## src/rtl/softmax_normalize_seq_pkg.sv

```systemverilog
// Shared defaults and FSM state encoding for the softmax normaliser.
package softmax_normalize_seq_pkg;

    localparam int unsigned NUM_CLASSES_DEF = 10;
    localparam int unsigned IN_W_DEF        = 16;
    localparam int unsigned FRAC_W_DEF      = 15;

    typedef enum logic [1:0] {
        ST_IDLE = 2'd0,
        ST_SUM  = 2'd1,
        ST_DIV  = 2'd2,
        ST_OUT  = 2'd3
    } state_e;

endpackage

```

## src/rtl/softmax_normalize_seq_div.sv

```systemverilog
// Restoring divider producing Q_W quotient bits, one per cycle, for dividend <= divisor.
// Bit 0 of the iteration sequence is the integer bit; later bits shift the remainder first.
module seq_restoring_divider #(
    parameter int unsigned DVD_W = 17,
    parameter int unsigned Q_W   = 16
) (
    input  logic             clock,
    input  logic             reset,
    input  logic             start,
    input  logic [DVD_W-1:0] dividend,
    input  logic [DVD_W-1:0] divisor,
    output logic             busy,
    output logic             done_c,
    output logic [Q_W-1:0]   quotient_c
);

    localparam int unsigned REM_W = DVD_W + 1;
    localparam int unsigned CNT_W = $clog2(Q_W);

    logic [REM_W-1:0] rem_q, rem_d;
    logic [Q_W-1:0]   q_q, q_d;
    logic [CNT_W-1:0] cnt_q, cnt_d;
    logic             busy_q, busy_d;
    logic [REM_W-1:0] trial;

    // Load on start, then one restoring step per cycle until Q_W bits are produced.
    always_comb begin
        rem_d  = rem_q;
        q_d    = q_q;
        cnt_d  = cnt_q;
        busy_d = busy_q;
        trial  = '0;
        done_c = 1'b0;
        if (busy_q) begin
            trial = (cnt_q == '0) ? rem_q : {rem_q[REM_W-2:0], 1'b0};
            if (trial >= {1'b0, divisor}) begin
                rem_d = trial - {1'b0, divisor};
                q_d   = {q_q[Q_W-2:0], 1'b1};
            end else begin
                rem_d = trial;
                q_d   = {q_q[Q_W-2:0], 1'b0};
            end
            cnt_d = cnt_q + CNT_W'(1);
            if (cnt_q == CNT_W'(Q_W - 1)) begin
                busy_d = 1'b0;
                done_c = 1'b1;
            end
        end else if (start) begin
            rem_d  = REM_W'(dividend);
            q_d    = '0;
            cnt_d  = '0;
            busy_d = 1'b1;
        end
    end

    // Divider state registers.
    always_ff @(posedge clock or negedge reset) begin
        if (!reset) begin
            rem_q  <= '0;
            q_q    <= '0;
            cnt_q  <= '0;
            busy_q <= 1'b0;
        end else begin
            rem_q  <= rem_d;
            q_q    <= q_d;
            cnt_q  <= cnt_d;
            busy_q <= busy_d;
        end
    end

    assign busy       = busy_q;
    assign quotient_c = q_d;

endmodule

```

## src/rtl/softmax_normalize_seq.sv

```systemverilog
// Sequential softmax normaliser: capture vector, accumulate sum, divide each element by the sum.
module softmax_normalize_seq
    import softmax_normalize_seq_pkg::*;
#(
    parameter int unsigned NUM_CLASSES = NUM_CLASSES_DEF,
    parameter int unsigned IN_W        = IN_W_DEF,
    parameter int unsigned FRAC_W      = FRAC_W_DEF
) (
    input  logic                              clock,
    input  logic                              reset,
    input  logic                              in_valid,
    output logic                              in_ready,
    input  logic [NUM_CLASSES*IN_W-1:0]       in_vector,
    output logic                              out_valid,
    input  logic                              out_ready,
    output logic [NUM_CLASSES*(FRAC_W+1)-1:0] out_vector,
    output logic                              zero_sum,
    output logic                              busy
);

    localparam int unsigned OUT_W = FRAC_W + 1;
    localparam int unsigned SUM_W = IN_W + $clog2(NUM_CLASSES);
    localparam int unsigned IDX_W = $clog2(NUM_CLASSES);

    state_e           state_q, state_d;
    logic [IN_W-1:0]  x_q   [NUM_CLASSES];
    logic [IN_W-1:0]  x_d   [NUM_CLASSES];
    logic [OUT_W-1:0] res_q [NUM_CLASSES];
    logic [OUT_W-1:0] res_d [NUM_CLASSES];
    logic [SUM_W-1:0] sum_q, sum_d;
    logic [IDX_W-1:0] idx_q, idx_d;
    logic             out_valid_q, out_valid_d;
    logic             zero_sum_q, zero_sum_d;
    logic             in_ready_q, in_ready_d;
    logic             busy_q, busy_d;

    logic [SUM_W-1:0] sum_acc_c;
    logic             last_idx_c;
    logic             div_start_c;
    logic             div_busy;
    logic             div_done_c;
    logic [OUT_W-1:0] div_quot_c;

    assign sum_acc_c  = sum_q + SUM_W'(x_q[idx_q]);
    assign last_idx_c = (idx_q == IDX_W'(NUM_CLASSES - 1));

    seq_restoring_divider #(
        .DVD_W (SUM_W),
        .Q_W   (OUT_W)
    ) u_div (
        .clock      (clock),
        .reset      (reset),
        .start      (div_start_c),
        .dividend   (SUM_W'(x_q[idx_q])),
        .divisor    (sum_q),
        .busy       (div_busy),
        .done_c     (div_done_c),
        .quotient_c (div_quot_c)
    );

    // FSM state register.
    always_ff @(posedge clock or negedge reset) begin
        if (!reset) begin
            state_q <= ST_IDLE;
        end else begin
            state_q <= state_d;
        end
    end

    // Next-state logic: a zero sum skips the divide phase entirely.
    always_comb begin
        state_d = state_q;
        case (state_q)
            ST_IDLE: if (in_valid && in_ready_q) state_d = ST_SUM;
            ST_SUM:  if (last_idx_c) state_d = (sum_acc_c == '0) ? ST_OUT : ST_DIV;
            ST_DIV:  if (div_done_c && last_idx_c) state_d = ST_OUT;
            ST_OUT:  if (out_valid_q && out_ready) state_d = ST_IDLE;
            default: state_d = ST_IDLE;
        endcase
    end

    // Datapath and output next values; out_valid rises one cycle after entering OUT.
    always_comb begin
        x_d         = x_q;
        res_d       = res_q;
        sum_d       = sum_q;
        idx_d       = idx_q;
        zero_sum_d  = zero_sum_q;
        out_valid_d = out_valid_q;
        div_start_c = 1'b0;
        case (state_q)
            ST_IDLE: begin
                if (in_valid && in_ready_q) begin
                    for (int k = 0; k < NUM_CLASSES; k++) begin
                        x_d[k] = in_vector[k*IN_W +: IN_W];
                    end
                    sum_d = '0;
                    idx_d = '0;
                end
            end
            ST_SUM: begin
                sum_d = sum_acc_c;
                if (last_idx_c) begin
                    idx_d = '0;
                    if (sum_acc_c == '0) begin
                        zero_sum_d = 1'b1;
                        for (int k = 0; k < NUM_CLASSES; k++) begin
                            res_d[k] = '0;
                        end
                    end
                end else begin
                    idx_d = idx_q + IDX_W'(1);
                end
            end
            ST_DIV: begin
                div_start_c = !div_busy;
                if (div_done_c) begin
                    res_d[idx_q] = div_quot_c;
                    if (last_idx_c) begin
                        zero_sum_d = 1'b0;
                        idx_d      = '0;
                    end else begin
                        idx_d = idx_q + IDX_W'(1);
                    end
                end
            end
            ST_OUT: begin
                if (!out_valid_q) begin
                    out_valid_d = 1'b1;
                end else if (out_ready) begin
                    out_valid_d = 1'b0;
                end
            end
            default: ;
        endcase
        in_ready_d = (state_d == ST_IDLE);
        busy_d     = (state_d != ST_IDLE);
    end

    // Datapath and output registers; reset discards any in-flight vector.
    always_ff @(posedge clock or negedge reset) begin
        if (!reset) begin
            for (int k = 0; k < NUM_CLASSES; k++) begin
                x_q[k]   <= '0;
                res_q[k] <= '0;
            end
            sum_q       <= '0;
            idx_q       <= '0;
            zero_sum_q  <= 1'b0;
            out_valid_q <= 1'b0;
            in_ready_q  <= 1'b1;
            busy_q      <= 1'b0;
        end else begin
            x_q         <= x_d;
            res_q       <= res_d;
            sum_q       <= sum_d;
            idx_q       <= idx_d;
            zero_sum_q  <= zero_sum_d;
            out_valid_q <= out_valid_d;
            in_ready_q  <= in_ready_d;
            busy_q      <= busy_d;
        end
    end

    for (genvar g = 0; g < NUM_CLASSES; g++) begin : g_out
        assign out_vector[g*OUT_W +: OUT_W] = res_q[g];
    end

    assign in_ready  = in_ready_q;
    assign out_valid = out_valid_q;
    assign zero_sum  = zero_sum_q;
    assign busy      = busy_q;

endmodule
```

## config.mk

```make
export PLATFORM = asap7
export DESIGN_NAME = softmax_normalize_seq
export DESIGN_NICKNAME = d
export VERILOG_FILES = /design/src/rtl/softmax_normalize_seq_pkg.sv /design/src/rtl/softmax_normalize_seq_div.sv /design/src/rtl/softmax_normalize_seq.sv
export SDC_FILE = /design/constraint.sdc
export NUM_CORES = 1
export LEC_CHECK = 0
export BUFFER_PORTS_ARGS = -buffer_cell BUFx4_ASAP7_75t_R
export CORE_UTILIZATION = 59
export CORNER = TC
export DETAILED_ROUTE_END_ITERATION = 6
export HOLD_SLACK_MARGIN = 15.0
export PLACE_DENSITY_LB_ADDON = 0.1
export SYNTH_ARGS = -nofsm -noshare
export SYNTH_HDL_FRONTEND = slang
export SYNTH_HIERARCHICAL = 1
export SYNTH_MINIMUM_KEEP_SIZE = 0
export SYNTH_SLANG_ARGS = --single-unit
export TNS_END_PERCENT = 5
```

## constraint.sdc

```tcl
# times in ps, capacitances in fF
create_clock -name clock -period 720 [get_ports clock]
set_input_delay 36 -clock clock [delete_from_list [all_inputs] [get_ports clock]]
set_output_delay 36 -clock clock [all_outputs]
set_load 10 [all_outputs]
```

# Yosys cells after proc, flatten, opt, wreduce, memory -nomap -nowiden

Index checks and enable logic that the tools add are counted.

Add/subtract/negate cells: 4
Multiply operators: 0
Divide/modulo/power cells: 0
Order comparisons: 3
Equal/unequal tests: 10
Shift-type cells: 0
Multiplexer cells: 44
Bitwise gates (word level): 1
Reduce and logical (&&, ||, !) cells: 19

Operator list:

| kind                                                                          | number |
|---|---|
| 160-bit two-way mux                                                           | 3 |
| 160-bit case mux with 2 select lines                                          | 1 |
| 160-bit bitwise mux                                                           | 1 |
| 21-bit two-way mux                                                            | 4 |
| 16-bit two-way mux                                                            | 5 |
| 16-bit binary-select mux with 4-bit select                                    | 1 |
| 16-bit demux with 4-bit select                                                | 1 |
| 20-bit case mux with 2 select lines                                           | 1 |
| 21-bit by 20-bit >= comparator with 1-bit output                              | 1 |
| 21-bit by 20-bit subtractor with 21-bit output                                | 1 |
| 20-bit by 16-bit adder with 20-bit output                                     | 1 |
| 20-bit zero test                                                              | 1 |
| 20-bit two-way mux                                                            | 1 |
| 4-bit two-way mux                                                             | 5 |
| 1-bit two-way mux                                                             | 14 |
| 4-bit case mux with 3 select lines                                            | 1 |
| 2-bit inequality test (second input constant)                                 | 5 |
| 4-bit by 1-bit adder with 4-bit output (second input constant)                | 2 |
| 4-bit equality test (second input constant)                                   | 2 |
| 2-bit two-way mux                                                             | 4 |
| 2-bit case mux with 4 select lines                                            | 1 |
| 2-bit nonzero test                                                            | 4 |
| 5-bit >= comparator (second input constant)                                   | 1 |
| 5-bit by 1-bit less-than comparator with 1-bit output (second input constant) | 1 |
| other kinds (13)                                                              | 19 |

Register bits after elaboration: 392
Latch bits: 0
Bits in writable memories: 0
ROM bits: 0
Bits of input ports: 164
Output and inout port bits: 164
Memories: 0

# Longest topological paths before layout

Gate-level depths: netlist of run 1.

Word-level depth: 10
Mapped depth: 21
Mapped depth without buffers: 16

# By module

The synthesis of run 1 kept the hierarchy.

By module, submodules not included:

| module                | times used | cells each | area an instance (µm²) | sequential area each (µm²) |
|---|---|---|---|---|
| softmax_normalize_seq | 1          | 1,836      | 266.275                | 132.678 |
| seq_restoring_divider | 1          | 561        | 69.649                 | 15.921 |

# Worst setup path after synthesis of run 1

Ideal clock, no wire load.

Kind: register to register
Start: register idx_q[0]
End: register res_q (netlist bit out_vector[155])
Library setup time: 18.9 ps
Arrival time: 641.5 ps
Data required time: 701.1 ps
Path slack: 59.6 ps
Stages on the path, launching flop included: 21
Path buffers: 4
Clock period less this slack: 660.4 ps
Cells stage by stage: DFFASRHQNx1 BUFx2 BUFx2 NOR2x1 AO21x1 AO222x2 NOR2x1 INVx1 FAx1 AOI22x1 AO31x2 AO211x2 AND2x2 XNOR2x2 OR4x1 OR5x1 BUFx6f OA31x2 BUFx2 NAND2x1 OA21x2

Cells in the longest elaborated chain, start to end: 8

RTL lines:

| element                                                                                      | line                                                       | RTL |
|---|---|---|
| from (decl)                                                                                  | softmax_normalize_seq.sv:31                                | `logic [IDX_W-1:0] idx_q, idx_d;` |
| from (signal assigned)                                                                       | softmax_normalize_seq.sv:157                               | `idx_q <= idx_d;` |
| 4-bit inverter with 5-bit output (not written as such)                                       | softmax_normalize_seq.sv:44, softmax_normalize_seq.sv:118  |  |
| 16-bit binary-select mux with 4-bit select (tied with other cells)                           | softmax_normalize_seq.sv:44                                | `assign sum_acc_c = sum_q + SUM_W'(x_q[idx_q]);` |
| 16-bit two-way mux (not written as such) or 1-bit logical AND (tied branches)                | softmax_normalize_seq.sv:44, softmax_normalize_seq.sv:118  |  |
| 16-bit two-way mux, on equally long branches                                                 | softmax_normalize_seq.sv:44, softmax_normalize_seq.sv:118  |  |
| 20-bit by 16-bit adder with 20-bit output or 16-bit demux with 4-bit select (tied branches)  | softmax_normalize_seq.sv:44, softmax_normalize_seq.sv:118  |  |
| 20-bit zero test or 160-bit bitwise mux (tied branches)                                      | softmax_normalize_seq.sv:105, softmax_normalize_seq.sv:118 |  |
| 2-bit inequality test (no source line) or 160-bit two-way mux (tied branches)                | -                                                          |  |
| 4-bit AND reduction (no source line) or 160-bit case mux with 2 select lines (tied branches) | -                                                          |  |
| to (signal assigned)                                                                         | softmax_normalize_seq.sv:155                               | `res_q <= res_d;` |
| to (decl)                                                                                    | softmax_normalize_seq.sv:28                                | `logic [OUT_W-1:0] res_q [NUM_CLASSES];` |

Several ways; a longest one is shown, not always the timed one. The select of a mux whose other input is x is not followed.
A chain may end at the register's enable or synchronous reset.

# Worst setup path in the final report of run 1

Start: register idx_q[1]
End: register res_q (netlist bit out_vector[105])

Same word-level chain as after synthesis.

==> results.ini, run 1 <==
[route]
wl_m2_mm = 2.833
drtIter0Drc = 1107
drc = 0
postRouteAntennaNets = 0
wl_mm = 9.683
vias_per_cell = 7.866
routedWlPerCell_um = 2.626
vias = 29000
highest_layer = M5
wl_m4_mm = 1.517
dr_wl_m3_mm = 4.955
dr.pass1.iters = 4

[synth]
synthSimpleGateAreaFrac_pct = 19.21
synth_seq_cells = 392
synth_compound_area_share_pct = 23.65
yosysSeqAreaShare_pct = 44.24
yosysTopAreaCell = DFFASRHQNx1
yosys_warnings = 33
synth_xor_area_share_pct = 3.247
netlist_area_um2 = 335.9
synth_adder_area_share_pct = 1.020
synth_ff_type = DFFASRHQNx1
synth_comb_area_leader = compound AO/OA/AOI/OAI gates
syn_avg_cell_area_um2 = 0.1401
yosys.area.top_type_share_pct = 44.24
synth.distinct_cells = 50
synthCells = 2397
async_flop_share_pct = 100.0
synthTopCellsByArea = DFFASRHQNx1, AO21x1, AO32x1

[layout]
ff_latch_area_um2 = 148.6
instances_no_fill = 3687
nets = 3661
drive_gt1_share_pct = 38.71
multi_input_area_um2 = 158.6
final_area_um2 = 427.8
nFillCells = 2462
diodes = 0
utilization_pct = 75.61
area_growth_pct = 27.35

[sta]
finalSetupTns_ps = 0
worst_slew_pin_slew_ps = 294.9
setup_viol = 0
rsz0062_at_grt = false
hold_violations = 0
max_freq_mhz = 1401
setup_ws_ps = 5.971
period_share_pct = 99.17
slew_viol_final = 0
slew_headroom_pct = 7.858
finalCriticalPeriod_ps = 714.0
finClkSkew_ps = 12.43

[grt]
grt_max_degree = 145
grtUsageTotal_pct = 16.66
grt_pass1_vias = 25840
grt_pass1_wl_mm = 14.38
grt_overflow = 0

[critical_path]
reg2reg_to = out_vector[105]$_DFFE_PN0P_
r2r_start = idx_q[1]$_DFFE_PN0P_
max_stage_delay_ps = 75
worstSetupStartpointType = flop
r2r_slack_ps = 6
end_kind = flop
critPathKind = reg2reg
cp_cell_sequence = BUFx6f > BUFx10 > NOR2x1 > AO21x1 > AO222x2 > OR2x2 > XNOR2x2 > AND4x1 > AND4x1 > AO32x1 > XNOR2x2 > OR5x1 > OA22x2 > NOR2x2 > BUFx6f > AO32x1
cp_slowest_cell = DFFASRHQNx1
crit_arrival_ps = 788
rr_worst_depth = 16
cp_num_buf_inv = 3
cp.required_ps = 794
cp_top_family = simple AND/OR/NAND/NOR gates
cp_max_fo = 64

[worst_hold_path]
hp-start = in_vector[28]
hold_depth = 5
hold_path_class = in2reg
holdPathEnd = x_q[140]$_DFFE_PN0P_

[run]
maxCapViolations = 0

[cts]
clockRootBuffer = BUFx8
clk_latency_ps = 100
numCtsBuffers = 22
clkTransAtPathRegs_ps = 21
cts.path.max_buffers = 3
clock-sinks = 392
cts_tree = built
htreeDepth = 1

[die]
start_util_pct = 59.37
dieArea_um2 = 668.8
ios = 328
fp.dieH_um = 25.86
die_w_um = 25.86
fp-row-count = 88
core-area_um2 = 565.8

[place]
placed_area_um2 = 382.2
pre_cts_ws_ps = 25.30
port_buffers = 327
detailed_place_hpwl_mm = 6.323
routabilityCongestion = 0.6045
dp.cells = 3173

[power_and_ir_drop]
peakVddDrop_mv = 4.887
p_per_area_nw_per_um2 = 10470
p_leak_nw = 327.8

[status]
status = finished clean

[through the flow]
step,power [mW],hold WS [ps]
after CTS,4.392,15.11
after detailed placement,3.793,38.60
after global routing,4.596,15.00
after floorplan,3.468,9.332
after global placement,3.758,41.36
final,4.481,15.53
[cells by family (layout without fill, tap and decap cells)]
family,Yosys count,count (layout)
AO/OA/AOI/OAI,719,720
AND/OR/NAND/NOR,702,702
buffers and inverters,488,1208
flip-flops,392,392
XOR/XNOR,68,68
adder cells (fa/ha/maj),25,25
other,3,396
[timing repair]
item	4_1_cts	5_1_grt
hold endpoints to repair	278	59
endpoints found under the setup margin	0	71
resized for setup	0	3
setup buffers	0	8
hold buffers	452	8
[layout by cell type, fill, tap and decap left out, drive strengths merged, types with 4 or more instances in the layout]
cell type / synthesis / layout
AO221: 13 / 13
OR5: 8 / 8
XOR2: 17 / 17
AO32: 150 / 150
NAND3: 11 / 11
BUF: 169 / 881
OA22: 5 / 5
AND2: 162 / 162
OR3: 65 / 65
OR4: 28 / 28
OAI22: 23 / 23
MAJ: 23 / 23
AO31: 5 / 5
AOI22: 6 / 6
INV: 319 / 325
TIELO: 1 / 4
DFFASRHQN: 392 / 392
AND4: 17 / 17
AOI21: 22 / 22
AO222: 7 / 7
AND5: 4 / 4
AO21: 281 / 281
OAI21: 32 / 32
NAND2: 144 / 144
XNOR2: 51 / 51
AO211: 6 / 6
TIEHI: 2 / 392
AND3: 48 / 48
OA21: 73 / 73
OA222: 4 / 4
NOR2: 176 / 176
AOI211: 10 / 10
OA31: 6 / 7
OA211: 66 / 66
AO22: 5 / 5
OR2: 31 / 31
NOR3: 8 / 8
[worst max-delay path by stage]
| stage | from | end | depth (start not counted) |
|---|---|---|---|
| after floorplan | idx_q[0]$_DFFE_PN0P_ | out_vector[155]$_DFFE_PN0P_ | 20 |
| after global placement | idx_q[1]$_DFFE_PN0P_ | out_vector[156]$_DFFE_PN0P_ | 19 |
| after detailed placement | idx_q[1]$_DFFE_PN0P_ | out_vector[157]$_DFFE_PN0P_ | 19 |
| after CTS | idx_q[1]$_DFFE_PN0P_ | out_vector[157]$_DFFE_PN0P_ | 19 |
| after global routing | idx_q[1]$_DFFE_PN0P_ | out_vector[49]$_DFFE_PN0P_ | 18 |
| final | idx_q[1]$_DFFE_PN0P_ | out_vector[105]$_DFFE_PN0P_ | 16 |
[cell usage after synthesis (6+ instances only)]
cell type / number
AND3x1: 48
NOR2x1: 171
BUFx3: 13
INVx1: 316
MAJx2: 23
OAI22x1: 23
AOI211x1: 10
AO211x2: 6
AND2x2: 155
OAI21x1: 32
OR2x2: 31
AO21x1: 281
AO221x1: 13
BUFx12f: 6
OR3x1: 65
BUFx6f: 16
OA211x2: 66
NOR3x1: 8
NAND3x1: 11
DFFASRHQNx1: 392
AOI22x1: 6
AOI21x1: 22
OR4x1: 28
AO222x2: 7
BUFx2: 132
OA21x2: 73
NAND2x1: 144
XNOR2x2: 51
OA31x2: 6
AO32x1: 150
AND2x4: 7
AND4x1: 16
XOR2x2: 17
OR5x1: 8
[layer usage]
layer / vias up / global-route usage [%]
M7: - / 0
M6: 0 / 0
M5: 0 / 3.788
M4: 387 / 4.034
M3: 3089 / 35.35
M2: 15510 / 38.41
M1: 10020 / -
[state kept, by name (all words and copies together), names as in the netlist]
register and count:
out_vector 160, x_q 160, u_div/rem_q 21, sum_q 20
u_div/q_q 16, idx_q 4, u_div/cnt_q 4, state_q 2
busy 1, in_ready 1, out_valid 1, u_div/busy 1
zero_sum 1
[worst min-delay path: cells and delay by family]
kind / cells / cell delay, ps
compound gates: 1 / 20
buf+inv: 4 / 75
[report_power, final]
group / total (mW) / switching [mW] / internal, mW
clock: 0.483 / 0.240 / 0.243
sequential: 1.03 / 0.181 / 0.853
combinational: 2.96 / 1.56 / 1.40
total: 4.48 / 1.98 / 2.50
[area by class of cell]
cell class | count | share of cell area [%]
Multi-Input combinational cell | 1515 | 37.07
Sequential cell | 392 | 34.74
Timing Repair Buffer | 849 | 17.46
Tie cell | 396 | 4.049
Inverter | 319 | 3.272
Clock buffer | 32 | 1.905
Tap cell | 176 | 1.200
Clock inverter | 8 | 0.3101
Power figures use the tool's default switching activity.
==> run 2, diff against run 1 <==
- CORE_UTILIZATION: 59 -> 60
- CTS_BUF_LIST: not set -> BUFx8_ASAP7_75t_R
- SYNTH_HIERARCHICAL: 1 -> not set
- SYNTH_MINIMUM_KEEP_SIZE: 0 -> not set
==> run 2 against run 1 <==
Sequential cell count stayed put. Total power is 3.3% lower. Synthesized cell count is 3.8% lower. Critical path type unchanged. Critical endpoint is now u_div.rem_q[19]$_DFFE_PN0P_. Largest cell class unchanged. Highest routed layer is now M7.
==> results.ini, run 2 <==
[status]
status = finished clean

[cts]
clkTransAtPathRegs_ps = 15  ; -6 ps
htreeDepth = 2  ; +1
clk_latency_ps = 91  ; -9 ps
cts.path.max_buffers = 3  ; unchanged
clockRootBuffer = BUFx8
clock-sinks = 392  ; unchanged
cts_tree = built
numCtsBuffers = 47  ; +110%

[sta]
worst_slew_pin_slew_ps = 285.6  ; -9.237 ps
period_share_pct = 98.26  ; -0.92 points
hold_violations = 0  ; unchanged
slew_viol_final = 0  ; unchanged
finClkSkew_ps = 6.536  ; -5.890 ps
slew_headroom_pct = 10.74  ; +2.9 points
rsz0062_at_grt = true
finalCriticalPeriod_ps = 707.4  ; -6.590 ps
max_freq_mhz = 1414  ; +0.93%
setup_viol = 0  ; unchanged

[synth]
syn_avg_cell_area_um2 = 0.1431  ; +2.1%
async_flop_share_pct = 100.0  ; unchanged
yosys.area.top_type_share_pct = 45.01  ; +0.77 points
netlist_area_um2 = 330.2  ; -1.7%
yosys_warnings = 1  ; -97%
synth.distinct_cells = 52  ; +4.0%
synthCells = 2307  ; -3.8%
netlist_top_cells_count = DFFASRHQNx1, AO21x1, INVx1
yosysTopAreaCell = DFFASRHQNx1
synth_ff_type = DFFASRHQNx1
synth_seq_cells = 392  ; unchanged
yosysMostFrequentCell = DFFASRHQNx1
yosysSeqAreaShare_pct = 45.01  ; +0.77 points
synthTopCellsByArea = DFFASRHQNx1, AO21x1, OAI22x1

[power_and_ir_drop]
pwr-share-clk_pct = 12.3  ; +1.5 points
combPwrFrac_pct = 65.1  ; -1.0 points
p_int_mw = 2.473  ; -1.1%
peakVddDrop_mv = 5.754  ; +18%
power.total_mw = 4.335  ; -3.3%
sw_frac_of_total_pct = 42.93  ; -1.3 points
p_per_area_nw_per_um2 = 10340  ; -1.3%
power.net_switching_mw = 1.861  ; -6.0%
sequentialPowerShare_pct = 22.5  ; -0.6 points
p_leak_nw = 328.5  ; +0.20%

[die]
start_util_pct = 60.81  ; +1.4 points
fp.dieH_um = 25.46  ; -1.6%
dieArea_um2 = 648.1  ; -3.1%
ios = 328  ; unchanged
die_w_um = 25.46  ; -1.6%
fp-row-count = 86  ; -2.3%
core-area_um2 = 542.9  ; -4.0%

[critical_path]
worstSetupStartpointType = flop
end_kind = flop
cp.required_ps = 786  ; -8 ps
cp_slowest_cell = DFFASRHQNx1
rr_worst_depth = 21  ; +5
critPathKind = reg2reg
crit_arrival_ps = 773  ; -14 ps
max_stage_delay_ps = 69  ; -6 ps
cp_cell_sequence = BUFx3 > AND4x2 > AND2x2 > AO21x1 > FAx1 > INVx2 > FAx1 > INVx1 > NAND3x1 > AO33x2 > AND5x1 > OA211x2 > OA211x2 > OR3x1 > OA21x2 > OR5x1 > AND3x1 > XNOR2x2 > AND2x2 > XNOR2x2 > OAI22x1
cp_max_fo = 4  ; -94%

[grt]
grt_pass1_vias = 24590  ; -4.8%
grt_overflow = 0  ; unchanged
grt_pass1_wl_mm = 14.16  ; -1.5%
grtUsageTotal_pct = 17.33  ; +0.67 points
grt_max_degree = 126  ; -13%

[layout]
nets = 3539  ; -3.3%
diodes = 0  ; unchanged
drive_gt1_share_pct = 38.17  ; -0.53 points
final_area_um2 = 419.1  ; -2.0%
final_common_cell = BUFx2
final_cell_mix = BUFx2, DFFASRHQNx1, TIEHIx1
area_growth_pct = 26.94
utilization_pct = 77.20  ; +1.6 points

[place]
placed_area_um2 = 374.8  ; -1.9%
detailed_place_hpwl_mm = 6.335  ; +0.19%
port_buffers = 327  ; unchanged
routabilityCongestion = 0.6098  ; +0.88%

[run]
maxCapViolations = 0  ; unchanged

[route]
vias = 27450  ; -5.3%
wl_m4_mm = 1.481  ; -2.4%
wl_mm = 9.469  ; -2.2%
routedWlPerCell_um = 2.645  ; +0.71%
dr_wl_m3_mm = 4.875  ; -1.6%
vias_per_cell = 7.669  ; -2.5%
wl_m2_mm = 2.773  ; -2.1%
dr.pass1.iters = 5  ; +1
drtIter0Drc = 775  ; -30%
drc = 0  ; unchanged
postRouteAntennaNets = 0  ; unchanged

[worst_hold_path]
hold_path_class = in2async

[run 2: changes by cell type after synthesis, sizes merged, moves of 7 or more]
cell	delta
AO21	+48
AO32	-138
AO222	-7
OA211	-11
INV	-12
NOR2	-39
XOR2	-8
BUF	+7
OAI22	+140
NAND2	-34
OAI21	+11
OR4	-14
[run 2: path summary, 6_finish.rpt]
check                                      startpoint                          end  slack (ps)
min in group clock                     in_vector[138]          x_q[26]$_DFFE_PN0P_          24
max in group asynchronous                       reset   out_vector[68]$_DFFE_PN0P_         556
min                                             reset  u_div.rem_q[10]$_DFFE_PN0P_          20
max reg2reg                u_div.cnt_q[1]$_DFFE_PN0P_  u_div.rem_q[19]$_DFFE_PN0P_          13
max                        u_div.cnt_q[1]$_DFFE_PN0P_  u_div.rem_q[19]$_DFFE_PN0P_          13
min reg2reg                out_vector[14]$_DFFE_PN0P_   out_vector[14]$_DFFE_PN0P_          56
[run 2: cells by family after synthesis]
| kind of cell | synth area share (%) |
|---|---|
| flops | 45.01 |
| other cells | 0.01325 |
| compound gates | 24.68 |
| buf+inv | 9.207 |
| simple gates | 17.06 |
| fa+ha+maj | 1.020 |
| xor+xnor | 3.016 |
[run 2: per-stage QoR]
step	setup WS [ps]	hold slack [ps]	instances	TNS, ps
2_1_floorplan	0.5322	9.332	2698	0
3_3_place_gp	17.20	50.26	3074	0
3_5_place_dp	11.46	51.40	3074	0
4_1_cts	6.298	15.83	3570	0
5_1_grt	-3.616	19.01	3580	-3.616
6_report	12.56	20.00	3580	0
[run 2: critical path: cells and delay by family, from the launching register on]
family                     cells  cell delay, ps
AOI/OAI and AO/OA              6             180
xor gates and xnor gates       2              62
adders and majority gates      2              69
buffers and inverters          3              75
DFF                            1              69
and+or+nand+nor                8             225
[run 2: area by class of cell]
type	instances	area [um^2]
clock inverters	24	1.779
repair buffers	800	70.84
fillers	2290	123.8
clock buffers	61	10.67
well taps	172	5.016
flip-flops and latches	392	148.6
multi-input cells	1432	151.6
inverters	307	13.50
tie cells	392	17.15
[run 2: power groups by stage]
stage,Combinational (mW),Sequential [mW],Clock [mW]
2_1_floorplan,2.40,0.919,0
3_3_place_gp,2.59,0.979,0
3_5_place_dp,2.62,0.982,0
4_1_cts,2.73,0.971,0.530
5_1_grt,2.91,0.985,0.554
6_report,2.82,0.977,0.535
[run 2: what timing repair did]
item,CTS,global route
hold buffers,411,1
endpoints found under the hold margin,291,2
setup endpoints to repair,0,146
setup buffers,0,7
[run 2: layer usage]
| metal | vias up | part of all wire [%] | global-route usage [%] |
|---|---|---|---|
| M7 | - | 0.032 | 0.06052 |
| M6 | 2 | 0.011 | 0.01935 |
| M5 | 4 | 3.5 | 3.556 |
| M4 | 313 | 16 | 4.741 |
| M3 | 2946 | 51 | 37.01 |
| M2 | 14710 | 29 | 39.35 |
| M1 | 9484 | - | - |
